--- config.mk ---
export PLATFORM = asap7
export DESIGN_NAME = fifo_read_scheduler_flat
export DESIGN_NICKNAME = d
export VERILOG_FILES = /design/src/rtl/fifo_read_scheduler_if.sv /design/src/rtl/fifo_read_scheduler.sv /design/src/flat_wrapper.sv
export SDC_FILE = /design/constraint.sdc
export NUM_CORES = 1
export LEC_CHECK = 0
export BUFFER_PORTS_ARGS = -buffer_cell BUFx2_ASAP7_75t_R
export CORE_AREA = 1.2 1.2 7.5 9.3
export CORNER = TC
export CTS_BUF_LIST = BUFx8_ASAP7_75t_R
export DETAILED_ROUTE_END_ITERATION = 8
export DIE_AREA = 0 0 8.7 10.5
export SLEW_MARGIN = 20
export SYNTH_ARGS = -nofsm -noshare
export SYNTH_HDL_FRONTEND = slang
export SYNTH_SLANG_ARGS = --single-unit
--- constraint.sdc ---
# times in ps, capacitances in fF
create_clock -name read_clk -period 420 [get_ports read_clk]
set_input_delay 42 -clock read_clk [delete_from_list [all_inputs] [get_ports read_clk]]
set_output_delay 42 -clock read_clk [all_outputs]
set_load 0.5 [all_outputs]
--- src/rtl/fifo_read_scheduler_if.sv ---
// Handshake bundle between the read scheduler, the FIFO read side and the consumers.
// master: scheduler side; slave: FIFO/consumer environment side.
interface fifo_read_scheduler_if #(
  parameter int unsigned DATA_WIDTH = 8,
  parameter int unsigned NUM_REQ    = 4
);
  logic [DATA_WIDTH-1:0] fifo_read_data;
  logic                  fifo_empty;
  logic                  fifo_read_en;
  logic [NUM_REQ-1:0]    req;
  logic [NUM_REQ-1:0]    grant;
  logic [DATA_WIDTH-1:0] out_data;
  logic [NUM_REQ-1:0]    out_valid;
  logic                  busy;

  modport master (
    input  fifo_read_data, fifo_empty, req,
    output fifo_read_en, grant, out_data, out_valid, busy
  );

  modport slave (
    output fifo_read_data, fifo_empty, req,
    input  fifo_read_en, grant, out_data, out_valid, busy
  );
endinterface

--- src/rtl/fifo_read_scheduler.sv ---
// Round-robin burst scheduler sharing one FIFO read port among NUM_REQ consumers.
// Optional FIFO_SCHED_PRIORITY_EN: requester 0 gets fixed priority, 1..NUM_REQ-1 rotate.
module fifo_read_scheduler #(
  parameter int unsigned DATA_WIDTH = 8,
  parameter int unsigned NUM_REQ    = 4,
  parameter int unsigned BURST_LEN  = 4
) (
  input  logic                  read_clk,
  input  logic                  areset,
  fifo_read_scheduler_if.master bus
);
  localparam int unsigned IDX_W = (NUM_REQ > 1) ? $clog2(NUM_REQ) : 1;
  localparam int unsigned CNT_W = $clog2(BURST_LEN + 1);

  typedef enum logic {ST_IDLE, ST_GRANT} state_e;

  state_e                state_q, state_d;
  logic [NUM_REQ-1:0]    grant_q, grant_d;
  logic [NUM_REQ-1:0]    out_valid_q, out_valid_d;
  logic [DATA_WIDTH-1:0] out_data_q, out_data_d;
  logic [IDX_W-1:0]      gidx_q, gidx_d;
  logic [IDX_W-1:0]      ptr_q, ptr_d;
  logic [CNT_W-1:0]      cnt_q, cnt_d;
  logic                  busy_q, busy_d;

  logic                  sel_found;
  logic [IDX_W-1:0]      sel_idx;
  logic [IDX_W-1:0]      ptr_nxt;
  logic                  pop;
  logic                  last_pop;

  // Pick the first requester at or after the rotation pointer.
  always_comb begin
    int unsigned idx;
`ifdef FIFO_SCHED_PRIORITY_EN
    int unsigned base;
`endif
    sel_found = 1'b0;
    sel_idx   = '0;
    idx       = 0;
`ifdef FIFO_SCHED_PRIORITY_EN
    base = (ptr_q == '0) ? 0 : 32'(ptr_q) - 1;
    if (bus.req[0]) begin
      sel_found = 1'b1;
    end else begin
      for (int unsigned i = 0; i < NUM_REQ - 1; i++) begin
        idx = 1 + ((base + i) % (NUM_REQ - 1));
        if (!sel_found && bus.req[IDX_W'(idx)]) begin
          sel_found = 1'b1;
          sel_idx   = IDX_W'(idx);
        end
      end
    end
`else
    for (int unsigned i = 0; i < NUM_REQ; i++) begin
      idx = (32'(ptr_q) + i) % NUM_REQ;
      if (!sel_found && bus.req[IDX_W'(idx)]) begin
        sel_found = 1'b1;
        sel_idx   = IDX_W'(idx);
      end
    end
`endif
  end

  // Pointer after a burst; in priority mode requester 0 never disturbs the rotation.
  always_comb begin
`ifdef FIFO_SCHED_PRIORITY_EN
    if (gidx_q == '0) begin
      ptr_nxt = ptr_q;
    end else if (gidx_q == IDX_W'(NUM_REQ - 1)) begin
      ptr_nxt = IDX_W'(1);
    end else begin
      ptr_nxt = gidx_q + IDX_W'(1);
    end
`else
    if (gidx_q == IDX_W'(NUM_REQ - 1)) begin
      ptr_nxt = '0;
    end else begin
      ptr_nxt = gidx_q + IDX_W'(1);
    end
`endif
  end

  assign pop      = (state_q == ST_GRANT) && bus.req[gidx_q] && !bus.fifo_empty &&
                    (cnt_q < CNT_W'(BURST_LEN));
  assign last_pop = pop && (cnt_q == CNT_W'(BURST_LEN - 1));

  always_comb begin
    state_d     = state_q;
    grant_d     = grant_q;
    gidx_d      = gidx_q;
    ptr_d       = ptr_q;
    cnt_d       = cnt_q;
    busy_d      = busy_q;
    out_data_d  = out_data_q;
    out_valid_d = '0;

    if (pop) begin
      out_data_d  = bus.fifo_read_data;
      out_valid_d = grant_q;
      cnt_d       = cnt_q + CNT_W'(1);
    end

    case (state_q)
      ST_IDLE: begin
        if (sel_found && !bus.fifo_empty) begin
          state_d = ST_GRANT;
          grant_d = NUM_REQ'(1) << sel_idx;
          gidx_d  = sel_idx;
          cnt_d   = '0;
          busy_d  = 1'b1;
        end
      end
      ST_GRANT: begin
        // A final pop and a req drop on the same edge still deliver the word.
        if (last_pop || !bus.req[gidx_q] || bus.fifo_empty) begin
          state_d = ST_IDLE;
          grant_d = '0;
          busy_d  = 1'b0;
          ptr_d   = ptr_nxt;
        end
      end
    endcase
  end

  always_ff @(posedge read_clk or posedge areset) begin
    if (areset) begin
      state_q     <= ST_IDLE;
      grant_q     <= '0;
      gidx_q      <= '0;
      ptr_q       <= '0;
      cnt_q       <= '0;
      busy_q      <= 1'b0;
      out_data_q  <= '0;
      out_valid_q <= '0;
    end else begin
      state_q     <= state_d;
      grant_q     <= grant_d;
      gidx_q      <= gidx_d;
      ptr_q       <= ptr_d;
      cnt_q       <= cnt_d;
      busy_q      <= busy_d;
      out_data_q  <= out_data_d;
      out_valid_q <= out_valid_d;
    end
  end

  assign bus.fifo_read_en = pop;
  assign bus.grant        = grant_q;
  assign bus.out_data     = out_data_q;
  assign bus.out_valid    = out_valid_q;
  assign bus.busy         = busy_q;
endmodule

--- src/flat_wrapper.sv ---
// flat-port wrapper written by rule: the top's interface ports become plain ports
module fifo_read_scheduler_flat 
#(
  parameter int unsigned DATA_WIDTH = 8,
  parameter int unsigned NUM_REQ    = 4,
  parameter int unsigned BURST_LEN  = 4
)
  (read_clk, areset, bus_fifo_read_data, bus_fifo_empty, bus_req, bus_fifo_read_en, bus_grant, bus_out_data, bus_out_valid, bus_busy);
  fifo_read_scheduler_if #(.DATA_WIDTH(DATA_WIDTH), .NUM_REQ(NUM_REQ)) bus_i ();
  input  logic read_clk;
  input  logic areset;
  input wire logic [$bits(bus_i.fifo_read_data)-1:0] bus_fifo_read_data;
  input wire logic [$bits(bus_i.fifo_empty)-1:0] bus_fifo_empty;
  input wire logic [$bits(bus_i.req)-1:0] bus_req;
  output wire logic [$bits(bus_i.fifo_read_en)-1:0] bus_fifo_read_en;
  output wire logic [$bits(bus_i.grant)-1:0] bus_grant;
  output wire logic [$bits(bus_i.out_data)-1:0] bus_out_data;
  output wire logic [$bits(bus_i.out_valid)-1:0] bus_out_valid;
  output wire logic [$bits(bus_i.busy)-1:0] bus_busy;
  assign bus_i.fifo_read_data = bus_fifo_read_data;
  assign bus_i.fifo_empty = bus_fifo_empty;
  assign bus_i.req = bus_req;
  assign bus_fifo_read_en = bus_i.fifo_read_en;
  assign bus_grant = bus_i.grant;
  assign bus_out_data = bus_i.out_data;
  assign bus_out_valid = bus_i.out_valid;
  assign bus_busy = bus_i.busy;
  fifo_read_scheduler #(.DATA_WIDTH(DATA_WIDTH), .NUM_REQ(NUM_REQ), .BURST_LEN(BURST_LEN)) u_core (.read_clk(read_clk), .areset(areset), .bus(bus_i));
endmodule
==> metrics.txt, run 1 <==
outcome finished, final reports clean; critical path class flip-flop to output pin; classification of the worst-slack hold path input pin to flip-flop; total gr overflow 0; Required @ worst endpoint 378 ps; clk buf depth 2; peak supply drop 2.56 mV; Die Ht 10.5 um; WL M3 202 um; adder-cell share of the synthesized area 0; crit path max fanout 13; P_leak 15.8 nW; I/O Pins 33; Compound-Gate Fraction of Synth Area 0.223; average vias per placed instance 5.69; total CTS buffers 3; Initial Utilization 0.424; area post-placement 24.7 um^2; via count 1,429; fraction of layout cells with a size suffix above 1 0.352; number of nets with antenna violations after routing 0; wire per inst 1.51 um; Synth cell types 32; relative slew slack 0.340; max incr delay on CP 85 ps; Final Instance Area 25.3 um^2; Area Overhead vs Synth 22.8%; Synth area leader DFFASRHQNx1; Worst setup EP type output pin; most common cell in the synthesized netlist INVx1; final setup violation count 0; post-DP HPWL 308 um; setup_tns 0 ps; wire length on M2 135 um; top cell type's share of synthesized area 0.460; Tmin final 307 ps; fin util 0.521; H-tree levels 1; largest family of logic cells by synthesized area compound AO/OA/AOI/OAI gates; CTS clk-pin slew, worst paths 18 ps; Seq/Total Area, Yosys 0.460; Arrival @ worst endpoint 265 ps; Clock Skews 2.25 ps; delay-heaviest family, CP flip-flops; vias in the first global route 1,391; core area 48.6 um^2; FP Rows 29; ys flop type DFFASRHQNx1; # hold bufs at CTS 0; Die Footprint 91.4 um^2; Final Max Slew Viols 0; Sink Count 25; Worst path slowest cell DFFASRHQNx1; Die X 8.70 um; Cells after Synth 140; wire length on M4 26 um; Yosys Warn Count 1; share of async-settable or async-resettable flops after synthesis 1.00; Final period util 0.730; CTS tree built; Clock Tree Root BUFx8; Yosys reg bits 25; mapped cell area 20.6 um^2; nets 209; RePlAce Congestion 0.497; DRT iter0 DRCs 20; P per Cell Area 10,900 nW/um^2; # resized after CTS 0; fillers 277; Residual DRC 0; Area contributors post-synth DFFASRHQNx1 (46%), OR4x1 (5.9%), INVx1 (5.7%); Diodes inserted 0; CP Buf/Inv Count 2; Startpoint Class flip-flop; RSZ-0062 raised after global routing no; Worst-Margin Slew 211 ps; xor/xnor share of the synthesized area 0.00778; critical path cell sequence INVx1 > AND3x1 > AND3x4 > BUFx2; post-synthesis simple-gate area fraction 0.196; Worst Hold Margin 10.6 ps; max cap viols 0; DRT Pass-1 Iters 2; final wirelength 378 um; clock latency on the worst-skew pair 46 ps; syn_area_per_cell 0.147 um^2; Fin. Hold Viols 0; top post-synthesis cells by count INVx1 (27), DFFASRHQNx1 (25), OR4x1 (12), OA21x2 (11); port bufs 32; largest net degree at the start of global routing 26; Achievable Freq 3.26 GHz; first-pass GRT wire length 630 um; gr usage total 0.0526; post-CTS setup repair buffer count 0
## registers in the layout, indices dropped and copies added (netlist names)
signal / cells
u_core.bus.busy: 1
u_core.bus.grant: 4
u_core.ptr_q: 2
u_core.cnt_q: 3
u_core.bus.out_data: 8
u_core.state_q: 1
u_core.gidx_q: 2
u_core.bus.out_valid: 4
## area by class of cell
cell class | instances | area, um^2 | area share
Tie cell | 25 | 1.09 | 0.0432
Timing Repair Buffer | 32 | 2.33 | 0.0922
Tap cell | 58 | 1.69 | 0.0668
Inverter | 29 | 1.30 | 0.0513
Multi-Input combinational cell | 78 | 8.81 | 0.348
Clock buffer | 3 | 0.525 | 0.0207
Clock inverter | 1 | 0.0875 | 0.00346
Sequential cell | 25 | 9.48 | 0.374
## cell usage in the layout, fill, tap and decap left out, types with 3 or more instances in the layout
cell,synthesis,final
AND2x2,9,9
AND3x1,3,3
AO21x1,6,6
AO32x1,4,4
BUFx2,0,32
BUFx8,0,3
DFFASRHQNx1,25,25
INVx1,27,27
NOR2x1,9,9
OA21x2,11,11
OR4x1,12,12
TIEHIx1,1,25
## worst register-to-register path, stage by stage, from the launching register on
cell and delay (ps):
DFFASRHQNx1 78, INVx2 25, AOI211x1 57, OR4x1 62, AOI22x1 18
## layer usage
| layer | GRT usage | vias up | part of all wire |
|---|---|---|---|
| M1 | - | 554 | - |
| M2 | 0.104 | 783 | 0.36 |
| M3 | 0.119 | 72 | 0.53 |
| M4 | 0.0133 | 20 | 0.069 |
| M5 | 0.0171 | 0 | 0.034 |
| M6 | 0 | 0 | 0 |
| M7 | 0 | - | 0 |
## metrics by stage
| step | power (mW) | std cells | setup slack, ps |
|---|---|---|---|
| after floorplan | 0.207 | 164 | 185 |
| after global placement | 0.227 | 247 | 168 |
| after detailed placement | 0.229 | 247 | 160 |
| after CTS | 0.277 | 251 | 116 |
| after global routing | 0.287 | 251 | 105 |
| final | 0.276 | 251 | 113 |
## where the power goes
group	internal [mW]	leakage, nW	switching [mW]
logic	0.0587	10.8	0.0564
clock network	0.0256	0.819	0.0233
registers	0.0935	4.20	0.0184
total	0.178	15.8	0.0980
## cell families (layout without fill, tap and decap cells)
kind of cell              after synthesis  count (layout)
xor gates and xnor gates                1               1
and+or+nand+nor                        41              41
DFF                                    25              25
buffers and inverters                  36              65
other                                   1              25
AOI/OAI and AO/OA                      36              36
## worst paths after layout
kind,end,from,slack [ps],cells past startpoint
setup / recovery,bus_fifo_read_en,u_core.state_q,113,4
min in group asynchronous,u_core.bus.out_valid[2],areset,46,2
hold reg to reg,u_core.ptr_q[0],u_core.ptr_q[0],71,1
setup reg to reg,u_core.ptr_q[0],u_core.gidx_q[1],160,4
hold / removal,u_core.state_q,bus_fifo_empty,11,2
max in group asynchronous,u_core.cnt_q[2],areset,339,2
No activity file was read; power rests on OpenSTA's default activity.
==> run 2, diff against run 1 <==
--- a/config.mk
+++ b/config.mk
@@ -11,6 +11,7 @@
 export CTS_BUF_LIST = BUFx8_ASAP7_75t_R
 export DETAILED_ROUTE_END_ITERATION = 8
 export DIE_AREA = 0 0 8.7 10.5
+export PLACE_DENSITY = 0.67
 export SLEW_MARGIN = 20
 export SYNTH_ARGS = -nofsm -noshare
 export SYNTH_HDL_FRONTEND = slang
==> constraint.sdc (replaced) <==
# times in ps, capacitances in fF
create_clock -name read_clk -period 280 [get_ports read_clk]
set_input_delay 28 -clock read_clk [delete_from_list [all_inputs] [get_ports read_clk]]
set_output_delay 28 -clock read_clk [all_outputs]
set_load 0.5 [all_outputs]
==> metrics.txt, run 2 (synthesis results as in run 1) <==
outcome finished, final reports clean; Diodes inserted 0 (unchanged); max FFs per register 8 (unchanged); Clock Tree Root BUFx8; Sink Count 25 (unchanged); clk buf depth 2 (unchanged); gr usage total 0.0533 (+0.000702); Die Ht 10.5 um (unchanged); Final period util 0.953; nets 218 (+4.3%); Register Area 9.48 um^2 (unchanged); H-tree levels 1 (unchanged); Die Footprint 91.4 um^2 (unchanged); Worst-Margin Slew 214 ps (+2.73 ps); total gr overflow 0 (unchanged); DRT Pass-1 Iters 2 (unchanged); Final Max Slew Viols 0 (unchanged); RePlAce Congestion 0.502 (+1.0%); number of nets with antenna violations after routing 0 (unchanged); fraction of layout cells with a size suffix above 1 0.381 (+0.0289); final wirelength 369 um (-2.4%); Achievable Freq 3.75 GHz; port bufs 32 (unchanged); DRT iter0 DRCs 38 (+90%); commonest non-fill, non-tap cell in the layout BUFx2; CTS clk-pin slew, worst paths 18 ps (about the same); area of the multi-input gates 8.81 um^2 (unchanged); I/O Pins 33 (unchanged); Worst setup EP type output pin; Power Total 426 uW (+55%); Area Overhead vs Synth 26.5%; reg2reg path depth 5 (+1); CTS tree built; worst hold start bus_fifo_empty; relative slew slack 0.331 (-0.00853); largest net degree at the start of global routing 26 (unchanged); post-DP HPWL 295 um (-4.4%); average vias per placed instance 5.61 (-1.5%); total CTS buffers 3 (unchanged); Initial Utilization 0.424 (unchanged); hold depth 3 (+1); Tmin final 267 ps; via count 1,458 (+2.0%); worst reg2reg setup slack 43 ps (-116 ps); fillers 268 (-3.2%); wire per inst 1.42 um (-5.8%); Fin. Hold Viols 0 (unchanged); Residual DRC 0 (unchanged); crit path max fanout 6 (-7); wire length on M4 32 um (+23%); setup_tns 0 ps (unchanged); hold endpoint u_core.state_q; RSZ-0062 raised after global routing no; vias in the first global route 1,451 (+4.3%); FP Rows 29 (unchanged); most frequent cells in the layout BUFx2 (33), INVx1 (27), DFFASRHQNx1 (25), TIEHIx1 (25), OR4x1 (12); WL M3 191 um (-5.4%); Arrival @ worst endpoint 239 ps (-26 ps); # resized after CTS 0 (unchanged); core area 48.6 um^2 (unchanged); classification of the worst-slack hold path input pin to flip-flop; Required @ worst endpoint 252 ps (-126 ps); clock latency on the worst-skew pair 46 ps (about the same); P per Cell Area 16,300 nW/um^2 (+50%); Die X 8.70 um (unchanged); max cap viols 0 (unchanged); Clock Skews 2.11 ps (-0.145 ps); first-pass GRT wire length 648 um (+2.9%); wire length on M2 139 um (+3.0%); Startpoint Class flip-flop; reg2reg end u_core.bus.out_data[3]; final setup violation count 0 (unchanged); critical path class flip-flop to output pin; peak supply drop 3.65 mV (+43%); r2r startpoint u_core.gidx_q[1]; P_leak 16.9 nW (+6.9%)
-- run 2: cell type report --
cell class	count	share of cell area
flip-flops and latches	25	0.363
multi-input cells	78	0.338
repair buffers	41	0.119
well taps	58	0.0648
inverters	29	0.0497
tie cells	25	0.0419
clock buffers	3	0.0201
clock inverters	1	0.00335
-- run 2: through the flow --
step	cells	area (um^2)	setup slack, ps	util	hold WS (ps)
3_3_place_gp	252	25.1	39.9	0.517	47.5
5_1_grt	260	26.1	6.21	0.536	12.4
4_1_cts	258	25.9	3.81	0.533	11.6
2_1_floorplan	164	21.7	45.2	-	22.6
6_report	260	26.1	13.3	0.536	12.1
3_5_place_dp	252	25.1	37.3	0.517	48.0
-- run 2: how the worst max path moves through the flow --
| stage | start | slack, ps | endpoint |
|---|---|---|---|
| 4_1_cts | u_core.gidx_q[1] | 4 | bus_fifo_read_en |
| 2_1_floorplan | u_core.gidx_q[1] | 45 | u_core.ptr_q[0] |
| 6_report | u_core.gidx_q[1] | 13 | bus_fifo_read_en |
| 3_3_place_gp | u_core.gidx_q[1] | 40 | u_core.bus.out_data[4] |
| 5_1_grt | u_core.gidx_q[1] | 6 | bus_fifo_read_en |
| 3_5_place_dp | u_core.gidx_q[1] | 37 | u_core.bus.out_data[0] |
-- run 2: routing by layer --
metal | vias to the layer above | global-route usage | part of all wire
M7 | - | 0 | 0
M6 | 0 | 0 | 0
M5 | 0 | 0.0139 | 0.019
M4 | 14 | 0.0151 | 0.087
M3 | 88 | 0.114 | 0.52
M2 | 784 | 0.115 | 0.38
M1 | 572 | - | -
-- run 2: repair_timing --
action,4_1_cts,5_1_grt
pin swaps,0,1
hold buffers,1,0
setup endpoints to repair,1,1
setup buffers,1,2
endpoints found under the hold margin,1,0
-- run 2: report_power, final --
part	switching (mW)	leakage, nW	internal (mW)	total (mW)
logic	0.0918	11.9	0.0984	0.190
registers	0.0230	4.20	0.140	0.163
clock network	0.0345	0.819	0.0384	0.0729
total	0.149	16.9	0.277	0.426
-- run 2: worst max-delay path: stages, from the launching register on --
cell         delay [ps]
DFFASRHQNx1          72
AND2x2               33
AO211x2              32
AND3x4               33
BUFx2                21
==> run 3, diff against run 2 <==
==> constraint.sdc (replaced) <==
# times in ps, capacitances in fF
create_clock -name read_clk -period 280 [get_ports read_clk]
set_input_delay 42 -clock read_clk [delete_from_list [all_inputs] [get_ports read_clk]]
set_output_delay 42 -clock read_clk [all_outputs]
set_load 0.5 [all_outputs]
==> metrics.txt, run 3 (synthesis results as in run 1) <==
max cap viols 0 (unchanged); most frequent cells in the layout BUFx2 (32), INVx1 (28), DFFASRHQNx1 (25), TIEHIx1 (25), BUFx3 (18); Initial Utilization 0.424 (unchanged); I/O Pins 33 (unchanged); Worst setup EP type output pin; number of nets with antenna violations after routing 0 (unchanged); Diodes inserted 0 (unchanged); total CTS buffers 3 (unchanged); Final Max Slew Viols 0 (unchanged); total gr overflow 0 (unchanged); DP Worst Slack 31.3 ps (-6.02 ps); Clock Skews 2.24 ps (+0.135 ps); crit path max fanout 5 (-1); fillers 266 (-0.75%); RSZ-0062 raised after global routing no; Achievable Freq 3.66 GHz (-2.3%); post-DP HPWL 294 um (-0.31%); Die X 8.70 um (unchanged); nets 227 (+4.1%); classification of the worst-slack hold path input pin to flip-flop; DRT iter0 DRCs 12 (-68%); # resized after CTS 0 (unchanged); Residual DRC 0 (unchanged); final wirelength 397 um (+7.6%); largest net degree at the start of global routing 26 (unchanged); setup_tns 0 ps (unchanged); final setup violation count 0 (unchanged); Arrival @ worst endpoint 231 ps (-8 ps); max FFs per register 8 (unchanged); peak supply drop 3.66 mV (+0.19%); clk buf depth 2 (unchanged); Die Footprint 91.4 um^2 (unchanged); FP Rows 29 (unchanged); Final period util 0.975 (+0.0226); port bufs 32 (unchanged); core area 48.6 um^2 (unchanged); vias in the first global route 1,455 (+0.28%); clock latency on the worst-skew pair 46 ps (about the same); commonest non-fill, non-tap cell in the layout BUFx2; RePlAce Congestion 0.499 (-0.46%); Worst-Margin Slew 213 ps (-0.636 ps); Fin. Hold Viols 0 (unchanged); r2r startpoint u_core.gidx_q[1]; relative slew slack 0.333 (+0.00199); critical path class flip-flop to output pin; P_leak 17.9 nW (+5.7%); CTS tree built; Sink Count 25 (unchanged); CP startpoint u_core.gidx_q[1]; Area Overhead vs Synth 30.2%; Clock Tree Root BUFx8; wire per inst 1.48 um (+4.0%); # hold bufs at CTS 0 (-1); Startpoint Class flip-flop; CTS clk-pin slew, worst paths 17 ps (about the same); P per Cell Area 16,600 nW/um^2 (+1.7%); worst hold start bus_fifo_empty; outcome finished, final reports clean; fin util 0.552 (+0.0156); via count 1,497 (+2.7%); DRT Pass-1 Iters 3 (+1); gr usage total 0.0543 (+0.000923); average vias per placed instance 5.57 (-0.76%); Tmin final 273 ps (+6.34 ps); fraction of layout cells with a size suffix above 1 0.403 (+0.0217); first-pass GRT wire length 654 um (+0.93%); Required @ worst endpoint 238 ps (-14 ps); H-tree levels 1 (unchanged); Die Ht 10.5 um (unchanged); PnR worst setup slack 6.95 ps (-6.34 ps)
-- run 3: metrics by stage --
step / power (mW) / cell area [um^2] / hold WS [ps] / std cells
floorplan: 0.310 / 21.7 / 36.6 / 164
global placement: 0.347 / 25.0 / 62.1 / 251
detailed placement: 0.350 / 25.0 / 62.3 / 251
CTS: 0.432 / 26.2 / 11.0 / 262
global route: 0.466 / 26.8 / 10.6 / 269
finish: 0.446 / 26.8 / 11.2 / 269
-- run 3: path summary, 6_finish.rpt --
| check | to | slack, ps | cells past startpoint |
|---|---|---|---|
| min in group asynchronous | u_core.bus.out_valid[1] | 47 | 2 |
| max in group asynchronous | u_core.cnt_q[2] | 197 | 2 |
| setup / recovery | bus_fifo_read_en | 7 | 4 |
| hold / removal | u_core.state_q | 11 | 2 |
| hold reg to reg | u_core.ptr_q[0] | 70 | 1 |
| setup reg to reg | u_core.cnt_q[0] | 13 | 7 |
-- run 3: area by class of cell --
cell class	count	area [um^2]	area share
multi-input combinational	78	8.81	0.328
sequential	25	9.48	0.353
inverter	29	1.30	0.0483
timing repair buffer	50	3.91	0.146
tie	25	1.09	0.0407
clock buffer	3	0.525	0.0196
tap	58	1.69	0.0630
clock inverter	1	0.0437	0.00163
-- run 3: worst max-delay path, stage by stage (launching register included) --
cell         delay (ps)
DFFASRHQNx1          76
AND2x2               34
AO211x2              28
AND3x4               28
BUFx2                19
-- run 3: routing by layer --
| metal | GRT usage | vias to the layer above | part of all wire | wire length, um |
|---|---|---|---|---|
| M4 | 0.0156 | 16 | 0.063 | 25 |
| M7 | 0 | - | 0 | 0 |
| M1 | - | 590 | - | - |
| M2 | 0.113 | 814 | 0.39 | 153 |
| M3 | 0.120 | 77 | 0.53 | 209 |
| M6 | 0 | 0 | 0 | 0 |
| M5 | 0.0125 | 0 | 0.020 | 8 |
-- run 3: what timing repair did --
| action | 4_1_cts | 5_1_grt |
|---|---|---|
| pin swaps | 3 | 3 |
| setup buffers | 7 | 7 |
| endpoints found under the setup margin | 1 | 1 |
-- run 3: where the power goes --
part / internal, mW / switching (mW) / total, mW
Combinational: 0.116 / 0.0971 / 0.213
Sequential: 0.140 / 0.0237 / 0.164
Clock: 0.0373 / 0.0321 / 0.0694
Total: 0.293 / 0.153 / 0.446
